`config.mk`:
```
export PLATFORM = asap7
export DESIGN_NAME = mod_counter_flat
export DESIGN_NICKNAME = d
export VERILOG_FILES = /design/src/rtl/mod_counter_if.sv /design/src/rtl/mod_counter.sv /design/src/flat_wrapper.sv
export SDC_FILE = /design/constraint.sdc
export NUM_CORES = 1
export LEC_CHECK = 0
export BUFFER_PORTS_ARGS = -buffer_cell BUFx2_ASAP7_75t_R
export CORE_UTILIZATION = 52
export CORNER = WC
export DETAILED_ROUTE_END_ITERATION = 10
export PLACE_DENSITY = 0.79
export SYNTH_ARGS = -nofsm -noshare
export SYNTH_HDL_FRONTEND = slang
export SYNTH_SLANG_ARGS = --single-unit
```
`constraint.sdc`:
```
# times in ps, capacitances in fF
create_clock -name clk -period 460 [get_ports clk]
set_clock_uncertainty 10 [all_clocks]
set_input_delay 46 -clock clk [delete_from_list [all_inputs] [get_ports clk]]
set_output_delay 46 -clock clk [all_outputs]
set_load 1 [all_outputs]
```
`src/rtl/mod_counter_if.sv`:
```
// Control/status bundle for one mod_counter stage.
// With MOD_COUNTER_OVF_STICKY_EN defined, the bundle also carries the sticky ovf flag.
interface mod_counter_if #(
  parameter int unsigned WIDTH = 4
);
  logic             en;
  logic             start;
  logic             stop;
  logic             clear;
  logic             load;
  logic [WIDTH-1:0] load_val;
  logic             up_dn;
  logic             one_shot;
  logic [WIDTH-1:0] count;
  logic             carry;
  logic             busy;
  logic             done;
`ifdef MOD_COUNTER_OVF_STICKY_EN
  logic             ovf;

  modport master (
    output en, start, stop, clear, load, load_val, up_dn, one_shot,
    input  count, carry, busy, done, ovf
  );
  modport slave (
    input  en, start, stop, clear, load, load_val, up_dn, one_shot,
    output count, carry, busy, done, ovf
  );
`else
  modport master (
    output en, start, stop, clear, load, load_val, up_dn, one_shot,
    input  count, carry, busy, done
  );
  modport slave (
    input  en, start, stop, clear, load, load_val, up_dn, one_shot,
    output count, carry, busy, done
  );
`endif
endinterface

```
`src/rtl/mod_counter.sv`:
```
// Modulo-N up/down counter stage with IDLE/RUN/DONE run control and cascade carry.
// Optional sticky overflow flag enabled by defining MOD_COUNTER_OVF_STICKY_EN.
module mod_counter #(
  parameter int unsigned WIDTH   = 4,
  parameter int unsigned MODULUS = 10
) (
  input logic          clk,
  input logic          rst_n,
  mod_counter_if.slave bus
);

  localparam logic [WIDTH-1:0] MaxCnt = WIDTH'(MODULUS - 1);
  localparam logic [WIDTH:0]   ModExt = (WIDTH + 1)'(MODULUS);

  typedef enum logic [1:0] {StIdle, StRun, StDone} state_e;

  state_e           state_q, state_d;
  logic [WIDTH-1:0] count_q, count_d;
  logic [WIDTH-1:0] step_val;
  logic [WIDTH-1:0] load_clamped;
  logic [WIDTH-1:0] term_val;
  logic             carry;

  assign term_val     = bus.up_dn ? MaxCnt : '0;
  assign carry        = (state_q == StRun) && bus.en && (count_q == term_val);
  assign load_clamped = ({1'b0, bus.load_val} >= ModExt) ? MaxCnt : bus.load_val;

  always_comb begin
    state_d = state_q;
    count_d = count_q;
    if (bus.up_dn) begin
      step_val = (count_q == MaxCnt) ? '0 : count_q + 1'b1;
    end else begin
      step_val = (count_q == '0) ? MaxCnt : count_q - 1'b1;
    end

    // Priority: clear > load > stop > start > count.
    if (bus.clear) begin
      count_d = '0;
      state_d = StIdle;
    end else if (bus.load) begin
      count_d = load_clamped;
    end else if (bus.stop) begin
      if (state_q == StRun) begin
        state_d = StIdle;
      end
    end else if (bus.start && (state_q != StRun)) begin
      state_d = StRun;
    end else if ((state_q == StRun) && bus.en) begin
      count_d = step_val;
      if (bus.one_shot && carry) begin
        state_d = StDone;
      end
    end
  end

  always_ff @(posedge clk or negedge rst_n) begin
    if (!rst_n) begin
      state_q <= StIdle;
      count_q <= '0;
    end else begin
      state_q <= state_d;
      count_q <= count_d;
    end
  end

`ifdef MOD_COUNTER_OVF_STICKY_EN
  logic ovf_q;

  always_ff @(posedge clk or negedge rst_n) begin
    if (!rst_n) begin
      ovf_q <= 1'b0;
    end else if (bus.clear) begin
      ovf_q <= 1'b0;
    end else if (carry) begin
      ovf_q <= 1'b1;
    end
  end

  assign bus.ovf = ovf_q;
`endif

  assign bus.count = count_q;
  assign bus.carry = carry;
  assign bus.busy  = (state_q == StRun);
  assign bus.done  = (state_q == StDone);

endmodule

```
`src/flat_wrapper.sv`:
```
// flat-port wrapper written by rule: the top's interface ports become plain ports
module mod_counter_flat 
#(
  parameter int unsigned WIDTH   = 4,
  parameter int unsigned MODULUS = 10
)
  (clk, rst_n, bus_en, bus_start, bus_stop, bus_clear, bus_load, bus_load_val, bus_up_dn, bus_one_shot, bus_count, bus_carry, bus_busy, bus_done);
  mod_counter_if #(.WIDTH(WIDTH)) bus_i ();
  input logic clk;
  input logic rst_n;
  input wire logic [$bits(bus_i.en)-1:0] bus_en;
  input wire logic [$bits(bus_i.start)-1:0] bus_start;
  input wire logic [$bits(bus_i.stop)-1:0] bus_stop;
  input wire logic [$bits(bus_i.clear)-1:0] bus_clear;
  input wire logic [$bits(bus_i.load)-1:0] bus_load;
  input wire logic [$bits(bus_i.load_val)-1:0] bus_load_val;
  input wire logic [$bits(bus_i.up_dn)-1:0] bus_up_dn;
  input wire logic [$bits(bus_i.one_shot)-1:0] bus_one_shot;
  output wire logic [$bits(bus_i.count)-1:0] bus_count;
  output wire logic [$bits(bus_i.carry)-1:0] bus_carry;
  output wire logic [$bits(bus_i.busy)-1:0] bus_busy;
  output wire logic [$bits(bus_i.done)-1:0] bus_done;
  assign bus_i.en = bus_en;
  assign bus_i.start = bus_start;
  assign bus_i.stop = bus_stop;
  assign bus_i.clear = bus_clear;
  assign bus_i.load = bus_load;
  assign bus_i.load_val = bus_load_val;
  assign bus_i.up_dn = bus_up_dn;
  assign bus_i.one_shot = bus_one_shot;
  assign bus_count = bus_i.count;
  assign bus_carry = bus_i.carry;
  assign bus_busy = bus_i.busy;
  assign bus_done = bus_i.done;
  mod_counter #(.WIDTH(WIDTH), .MODULUS(MODULUS)) u_core (.clk(clk), .rst_n(rst_n), .bus(bus_i));
endmodule
```
# ---- After elaboration in Yosys (flattened, before gate mapping)
# Index checks and enable logic that the tools add are counted.
# W data, S select, Z words.
dict set report word_totals {
  regBits 6
  input_bits 13
  output_inout_bits 7
  elab_cells 41
}
dict set report classes {
  n_addsub 2
  n_lt_le_gt_ge 1
  eq_ne 9
  n_mux 17
  reduce_logical 10
}
# op n
set op_table {}
lappend op_table {{$mux W4} 10}
lappend op_table {{$mux W2} 7}
lappend op_table {{$reduce_bool A4 Y1} 2}
lappend op_table {{$ne A3 B1 Y1 const B} 2}
lappend op_table {{$add A4 B1 Y4 const B} 1}
lappend op_table {{$eq A4 B4 Y1} 1}
lappend op_table {{$eq A4 B4 Y1 const B} 1}
lappend op_table {{$ge A4 B4 Y1 const B} 1}
lappend op_table {{$logic_and A1 B1 Y1} 4}
lappend op_table {{$logic_not A4 Y1} 1}
lappend op_table {{$reduce_and A4 Y1} 1}
lappend op_table {{$sub A4 B1 Y4 const B} 1}
lappend op_table {{$ne A3 B3 Y1 const B} 1}
lappend op_table {{$reduce_and A3 Y1} 1}
lappend op_table {{$reduce_bool A3 Y1} 1}
lappend op_table {{$eq A2 B1 Y1 const B} 1}
lappend op_table {{$eq A2 B2 Y1 const B} 1}
lappend op_table {{$ne A2 B1 Y1 const B} 1}
lappend op_table {{$ne A2 B2 Y1 const B} 1}

# ---- Logic depth before layout (Yosys ltp)
# Gate-level depths: netlist (run 1).
dict set report depth {
  word_depth 10
  mapped_depth 7
}

# ---- Worst setup path before layout (run 1)
# No wires, ideal clock.
dict set report synth_timing {
  kind {flip-flop to flip-flop}
  startpoint {reg u_core.count_q[3] (netlist: u_core.bus.count[3])}
  endpoint {reg u_core.state_q[0]}
  arrival_time_ps 358.6
  t_required_ps 439.1
  setup_slack_ps 80.5
  stages_incl_launch_ff 8
  n_path_buf 2
  period_less_slack_ps 379.5
  path_cell_list {DFFASRHQNx1 -> BUFx12f -> INVx8 -> AND3x2 -> NOR2x1 -> OR5x1 -> AO32x1 -> BUFx3}
}
dict set report synth_via {
  elab_chain_cells 5
}
# item line
set synth_rtl {}
lappend synth_rtl {{start, declared} mod_counter.sv:18} ;# logic [WIDTH-1:0] count_q, count_d;
lappend synth_rtl {{start signal, assigned} mod_counter.sv:63} ;# count_q <= count_d;
lappend synth_rtl {{$eq A4 B4 Y1} mod_counter.sv:25} ;# assign carry = (state_q == StRun) && bus.en && (count_q == term_val);
lappend synth_rtl {{$logic_and A1 B1 Y1} mod_counter.sv:25}
lappend synth_rtl {{$logic_and A1 B1 Y1} mod_counter.sv:51} ;# if (bus.one_shot && carry) begin
lappend synth_rtl {{$reduce_bool A4 Y1 (no line)} n/a}
lappend synth_rtl {{$reduce_and A4 Y1 (no line)} n/a}
lappend synth_rtl {{end signal, assigned} mod_counter.sv:59} ;# state_q <= StIdle;
lappend synth_rtl {{end signal, assigned} mod_counter.sv:62} ;# state_q <= state_d;
lappend synth_rtl {{end, declared} mod_counter.sv:17} ;# state_e state_q, state_d;
# No other way between the ends.
# A chain may end at the register's enable or synchronous reset.

# ---- Worst setup path in the final report (run 1)
dict set report layout_timing {
  startpoint {reg u_core.count_q[3] (netlist: u_core.bus.count[3])}
  endpoint {out bus_carry}
}
dict set report layout_via {
  elab_chain_cells 2
}
# item line
set layout_rtl {}
lappend layout_rtl {{$eq A4 B4 Y1} mod_counter.sv:25}
lappend layout_rtl {{$logic_and A1 B1 Y1} mod_counter.sv:25}
lappend layout_rtl {{end, declared} flat_wrapper.sv:20} ;# output wire logic [$bits(bus_i.carry)-1:0] bus_carry;
# No other way between the ends.

==> metrics.cfg, run 1 <==
[outcome]
status = completed

[logic_synthesis]
yosysWarningCount = 1
synthesis.area_um2 = 9.87
synth-seq-area-share_pct = 23.0
synth.avg_cell_area_um2 = 0.120
synth_seq_cells = 6
ys.flop_type = DFFASRHQNx1
synthDistinctLibCells = 27
syn_inst = 82
synth-async-reset-ratio_pct = 100

[power_and_ir_drop]
worst_ir_drop_vdd_v = 0.00109
seqPwrFrac_pct = 32.3
powerDensity_nw_per_um2 = 3470
p_leak_nw = 128
p_sw_mw = 0.0157
power.internal_mw = 0.0251
swShare_pct = 38.3
clkPwrFrac_pct = 23.5
combPwrFrac_pct = 44.2
total_power_mw = 0.0409

[route]
m2_length_um = 72
wl_m4_um = 20
routed_wl_um = 205
routed-wl-m3_um = 102
ant_nets = 0
wire_per_inst_um = 1.52
maxUsedRoutingLayer = M5
vias = 831
route.detailed.drc = 0
first_iter_violations = 37
drt_pass1_iterations = 3
viasPerCell = 6.16

[clocking]
root_buffer = BUFx2
cts_buffers = 3
cts_hold_buf = 3
htree_levels = 1
cts_tree = done
clk_pin_slew_ps = 21
cts_resized = 0
clk_latency_ps = 53
clkSinkCount = 6
cts_buffer_depth = 2
postCtsSetupBuffers = 0

[cells_and_area]
layout-drive-gt1-share_pct = 52.4
syn_to_final_growth_pct = 19.5
final_cell_mix = 26 x BUFx2, 11 x OA21x2, 9 x INVx1
fin_area_um2 = 11.8
final_common_cell = BUFx2
insertedDiodeCount = 0
finalNonFillerCells = 135
num-fill-cells = 102
final_nets = 120

[timing]
period_minus_slack_ps = 402
worst_slew_pin_slew_ps = 148
fin_tns_setup_ps = 0
finalSetupViolations = 0
timing.final.crit_share_pct = 87.4
slew_headroom_pct = 53.8
rsz0062_at_grt = false
max_freq_mhz = 2490
hold_viol = 0
slew_viol_final = 0

[placement]
io_buffers = 19
gp_congestion = 0.486
place_area_um2 = 11.4
placed_cells = 129
hpwlAfterDp_um = 168

[global_route]
grt_usage_pct = 6.91
grt_max_degree = 9
grt_pass1_vias = 791
overflow = 0
grt_pass1_wl_um = 353

[worst_setup_path]
path_delay_family = flip-flops
rrSetupSlack_ps = 65
slowest_delay_ps = 148
critical_path_class = reg2out
crit_path_start_kind = flip-flop
cp_max_fo = 7
endpoint_kind = output pin
cp_num_buf_inv = 2
critPathSlowestCell = DFFASRHQNx1
cp_data_arrival_time_ps = 346
path_cells = INVx8, AND3x2, OA211x2, BUFx2
required_ps = 404

[floorplanning]
core_area_um2 = 17.5
fp.dieH_um = 6.36
die_area_um2 = 40.4
start_util_pct = 56.4
placementRows = 15
die_w_um = 6.36
ioPinCount = 20

[min_path]
hold_class = in2reg

[job]
drv_cap = 0

power groups by stage:
stage	Combinational, mW	Sequential [mW]	Clock, mW
floorplan	0.0188	0.0108	0
global placement	0.0176	0.0133	0
detailed placement	0.0176	0.0133	0
CTS	0.0180	0.0131	0.00963
global route	0.0191	0.0133	0.0102
finish	0.0181	0.0132	0.00961
state kept, by name, summed over array words and instances, names as in the netlist:
name              cells
u_core.bus.count      4
u_core.state_q        2
cell usage after synthesis (3+ instances only):
cell type | count | share of area [%]
OA21x2 | 11 | 11
INVx1 | 9 | 4.0
DFFASRHQNx1 | 6 | 23
NOR2x1 | 6 | 5.3
AND2x2 | 5 | 4.4
AO32x1 | 4 | 4.7
OA211x2 | 4 | 4.7
AND4x1 | 3 | 3.1
AOI211x1 | 3 | 5.3
BUFx2 | 3 | 2.2
NAND2x1 | 3 | 2.7
layer usage:
metal	track usage (%)	up-vias
M7	0	-
M6	0	0
M5	3.16	0
M4	2.78	13
M3	13.0	58
M2	14.9	439
M1	-	321
logic make-up after synthesis:
family | after synthesis | share of synthesized area, %
other | 1 | 0.443
DFF | 6 | 23.0
xor gates and xnor gates | 1 | 1.77
buffers and inverters | 22 | 19.8
and+or+nand+nor | 28 | 26.1
AOI/OAI and AO/OA | 24 | 28.8
path summary, 6_finish.rpt:
path,from,to,cells past startpoint
setup / recovery,u_core.bus.count[3],bus_carry,4
min in group asynchronous,rst_n,u_core.state_q[0],3
hold reg to reg,u_core.state_q[1],u_core.state_q[1],1
setup reg to reg,u_core.bus.count[0],u_core.bus.count[2],5
hold / removal,bus_clear,u_core.state_q[1],2
max in group asynchronous,rst_n,u_core.bus.count[0],4
final cells by class:
class                      instances  area (um^2)  share of cell area [%]
multi-input combinational         53         5.60                    47.5
tap                               30        0.875                    7.42
sequential                         6         2.27                    19.3
inverter                          14        0.889                    7.54
clock buffer                       3        0.219                    1.85
timing repair buffer              23         1.68                    14.2
tie                                6        0.262                    2.22
through the flow:
step | setup slack [ps] | hold slack [ps] | utilization, %
after floorplan | 80.5 | 7.75 | -
after CTS | 59.4 | 12.2 | 67.4
after detailed placement | 72.1 | 34.9 | 64.9
after global routing | 49.1 | 12.3 | 67.4
final | 57.9 | 12.8 | 67.4
after global placement | 73.6 | 34.6 | 64.9
(Power assumes the default switching activity.)
==> run 2, diff against run 1 <==
--- a/config.mk
+++ b/config.mk
@@ -6,10 +6,10 @@
 export NUM_CORES = 1
 export LEC_CHECK = 0
 export BUFFER_PORTS_ARGS = -buffer_cell BUFx2_ASAP7_75t_R
-export CORE_UTILIZATION = 52
+export CORE_UTILIZATION = 50
 export CORNER = WC
 export DETAILED_ROUTE_END_ITERATION = 10
-export PLACE_DENSITY = 0.79
+export PLACE_DENSITY = 0.77
 export SYNTH_ARGS = -nofsm -noshare
 export SYNTH_HDL_FRONTEND = slang
 export SYNTH_SLANG_ARGS = --single-unit
==> metrics.cfg, run 2 (synthesis gave the netlist of run 1 again) <==
[timing]
slew_viol_final = 0
max_freq_mhz = 2450
finalSetupViolations = 0
rsz0062_at_grt = false
fin_tns_setup_ps = 0
worst_slew_pin_slew_ps = 167
timing.final.crit_share_pct = 88.8
period_minus_slack_ps = 408
slew_headroom_pct = 48.0
hold_viol = 0
finalWorstSetupSlack_ps = 51.7

[worst_setup_path]
cp_max_fo = 10
crit_path_start_kind = flip-flop
required_ps = 404
critical_path_class = reg2out
cp_data_arrival_time_ps = 352
endpoint_kind = output pin

[power_and_ir_drop]
swShare_pct = 37.5
worst_ir_drop_vdd_v = 0.00107
power.internal_mw = 0.0248
powerDensity_nw_per_um2 = 3420
seqPwrFrac_pct = 33.6
clkPwrFrac_pct = 23.2
combPwrFrac_pct = 43.2
p_sw_mw = 0.0149
p_leak_nw = 125

[cells_and_area]
layout-drive-gt1-share_pct = 51.0
final_util_pct = 61.6
final_common_cell = BUFx2
insertedDiodeCount = 0
final_cell_mix = 23 x BUFx2, 11 x OA21x2, 9 x INVx1
final_nets = 117
syn_to_final_growth_pct = 17.9
largest_reg_flops = 4

[route]
vias = 773
routed_wl_um = 177
viasPerCell = 5.77
ant_nets = 0
first_iter_violations = 10
route.detailed.drc = 0
wire_per_inst_um = 1.32
drt_pass1_iterations = 3

[floorplanning]
placementRows = 16
core_area_um2 = 18.9
die_w_um = 6.44
ioPinCount = 20
start_util_pct = 52.2
fp.dieH_um = 6.44
die_area_um2 = 41.5

[global_route]
grt_pass1_vias = 737
grt_max_degree = 11
grt_pass1_wl_um = 301
grt_usage_pct = 5.53
overflow = 0

[min_path]
hold_class = in2async

[placement]
pre_cts_ws_ps = 57.2
hpwlAfterDp_um = 150
io_buffers = 19
gp_congestion = 0.509

[clocking]
clkSinkCount = 6
cts_hold_buf = 1
root_buffer = BUFx2
clk_latency_ps = 52
postCtsSetupBuffers = 0
cts_resized = 0
htree_levels = 1
cts_buffers = 3
clk_pin_slew_ps = 19
cts_tree = done
cts_buffer_depth = 2

[outcome]
status = completed

[job]
drv_cap = 0

## run 2: cell types whose count changed in the layout (fill, tap and decap cells not counted)
| cell | before | now |
|---|---|---|
| BUFx2 | 26 | 23 |
## run 2: layout make-up
class	count	area, um^2
fill	123	7.26
tie	6	0.262
sequential	6	2.27
timing repair buffer	20	1.46
clock buffer	3	0.219
tap	32	0.933
multi-input combinational	53	5.60
inverter	14	0.889
## run 2: per-layer routing
metal,part of all wire [%],wire length [um],global-route usage (%),up-vias
M1,-,-,-,315
M2,41,73,12.0,411
M3,49,87,11.3,38
M4,6.2,11,2.12,9
M5,2.8,5,1.45,0
M6,0,0,0,0
M7,0,0,0,-
## run 2: critical path, cell delays in order, from the launching register on
cell and delay [ps]:
DFFASRHQNx1 153, AND3x2 78, OA211x2 41, BUFx2 27
## run 2: stage by stage
stage	total power, mW	cell area (um^2)	hold slack, ps	cells
final	0.0398	11.6	0.544	134
after floorplan	0.0296	10.1	7.75	87
after global placement	0.0305	11.3	34.6	130
after global routing	0.0414	11.6	1.46	134
after detailed placement	0.0306	11.3	34.5	130
after CTS	0.0398	11.6	1.10	134
## run 2: power by group through the flow
stage | Combinational [mW] | Sequential, mW | Clock (mW)
2_1_floorplan | 0.0188 | 0.0108 | 0
3_3_place_gp | 0.0170 | 0.0135 | 0
3_5_place_dp | 0.0171 | 0.0135 | 0
4_1_cts | 0.0172 | 0.0134 | 0.00920
5_1_grt | 0.0180 | 0.0135 | 0.00992
6_report | 0.0172 | 0.0134 | 0.00924
## run 2: final timing paths
| check | slack (ps) | cells after the start | start | end |
|---|---|---|---|---|
| worst max-delay path | 52 | 3 | u_core.bus.count[0] | bus_carry |
| worst min-delay path | 0.5 | 2 | rst_n | u_core.bus.count[2] |
| worst min register to register | 94 | 1 | u_core.state_q[1] | u_core.state_q[1] |
| worst max register to register | 57 | 4 | u_core.bus.count[0] | u_core.state_q[0] |
| min in group clk | 13 | 2 | bus_clear | u_core.state_q[1] |
| max in group asynchronous | 424 | 2 | rst_n | u_core.bus.count[0] |
==> run 3, diff against run 2 <==
--- a/config.mk
+++ b/config.mk
@@ -6,6 +6,7 @@
 export NUM_CORES = 1
 export LEC_CHECK = 0
 export BUFFER_PORTS_ARGS = -buffer_cell BUFx2_ASAP7_75t_R
+export CORE_ASPECT_RATIO = 1.1
 export CORE_UTILIZATION = 50
 export CORNER = WC
 export DETAILED_ROUTE_END_ITERATION = 10
==> metrics.cfg, run 3 (synthesis gave the netlist of run 1 again) <==
[outcome]
status = completed

[cells_and_area]
final_nets = 117
insertedDiodeCount = 0
syn_to_final_growth_pct = 17.9
final_cell_mix = 23 x BUFx2, 11 x OA21x2, 9 x INVx1
largest_reg_flops = 4
final_common_cell = BUFx2
layout-drive-gt1-share_pct = 51.0
num-fill-cells = 123
fin_area_um2 = 11.6

[clocking]
htree_levels = 1
clkSinkCount = 6
clk_pin_slew_ps = 19
cts_buffer_depth = 2
postCtsSetupBuffers = 0
cts_tree = done
clk_latency_ps = 52
root_buffer = BUFx2
cts_buffers = 3

[worst_setup_path]
cp_data_arrival_time_ps = 350
endpoint_kind = output pin
critical_path_class = reg2out
crit_path_start_kind = flip-flop
required_ps = 404
cp_max_fo = 10

[floorplanning]
placementRows = 16
die_w_um = 6.24
ioPinCount = 20
start_util_pct = 55.0
core_area_um2 = 18.0
die_area_um2 = 41.5
fp.dieH_um = 6.66

[timing]
hold_slack_ps = 1.34
hold_viol = 0
rsz0062_at_grt = false
slew_viol_final = 0
worst_slew_pin_slew_ps = 163
max_freq_mhz = 2460
period_minus_slack_ps = 406
fin_tns_setup_ps = 0
timing.final.crit_share_pct = 88.3
finalSetupViolations = 0
finalWorstSetupSlack_ps = 54.0
slew_headroom_pct = 49.1

[placement]
io_buffers = 19
place_area_um2 = 11.3
gp_congestion = 0.490
pre_cts_ws_ps = 60.6
hpwlAfterDp_um = 153

[route]
vias = 785
wire_per_inst_um = 1.39
route.detailed.drc = 0
routed_wl_um = 186
drt_pass1_iterations = 2
first_iter_violations = 15
ant_nets = 0
viasPerCell = 5.86

[power_and_ir_drop]
powerDensity_nw_per_um2 = 3420
worst_ir_drop_vdd_v = 0.00144
p_leak_nw = 125

[global_route]
grt_max_degree = 11
overflow = 0
grt_usage_pct = 6.02
grt_pass1_wl_um = 308
grt_pass1_vias = 731

[job]
drv_cap = 0

[min_path]
hold_class = in2async

==> run 3: cell counts in the layout (fill, tap and decap cells not counted) <==
No cell type changed its count.
==> run 3: path summary, 6_finish.rpt <==
path / from / end / slack (ps) / depth (start not counted)
worst max-delay path: u_core.bus.count[0] / bus_carry / 54 / 3
worst min-delay path: rst_n / u_core.state_q[0] / 1 / 2
worst max register to register: u_core.bus.count[0] / u_core.state_q[0] / 61 / 4
worst min register to register: u_core.state_q[1] / u_core.state_q[1] / 94 / 1
max in group asynchronous: rst_n / u_core.bus.count[0] / 423 / 2
min in group clk: bus_clear / u_core.state_q[1] / 15 / 2
==> run 3: critical path, cell delays in order, from the launching register on <==
cell and delay, ps:
DFFASRHQNx1 151, AND3x2 77, OA211x2 41, BUFx2 28
==> run 3: power by group <==
part	switching [mW]	leakage (nW)	internal [mW]
registers	0.00346	12.7	0.00991
clock network	0.00401	2.83	0.00513
logic	0.00748	109	0.00970
==> run 3: layout make-up <==
| class | count | area, um^2 | area share [%] |
|---|---|---|---|
| clock buffers | 3 | 0.219 | 1.88 |
| inverters | 14 | 0.889 | 7.64 |
| multi-input cells | 53 | 5.60 | 48.1 |
| flip-flops and latches | 6 | 2.27 | 19.5 |
| well taps | 32 | 0.933 | 8.02 |
| tie cells | 6 | 0.262 | 2.26 |
| repair buffers | 20 | 1.46 | 12.5 |
==> run 3: timing repair <==
action	4_1_cts	5_1_grt
gates resized for setup	0	0
endpoints found under the hold margin	6	0
hold buffers	1	0
==> run 3: through the flow <==
stage               cells  total power, mW  utilization, %
floorplan              87           0.0296               -
global placement      130           0.0305            63.1
detailed placement    130           0.0307            63.1
CTS                   134           0.0399            64.8
global route          134           0.0414            64.8
finish                134           0.0398            64.8
==> run 3: metal layers <==
layer,up-vias,GRT usage [%],share of wire (%),wire [um]
M3,47,11.6,49,91
M6,0,0,0,0
M7,-,0,0,0
M2,414,12.5,33,62
M1,315,-,-,-
M4,9,3.13,11,21
M5,0,2.35,5.4,10
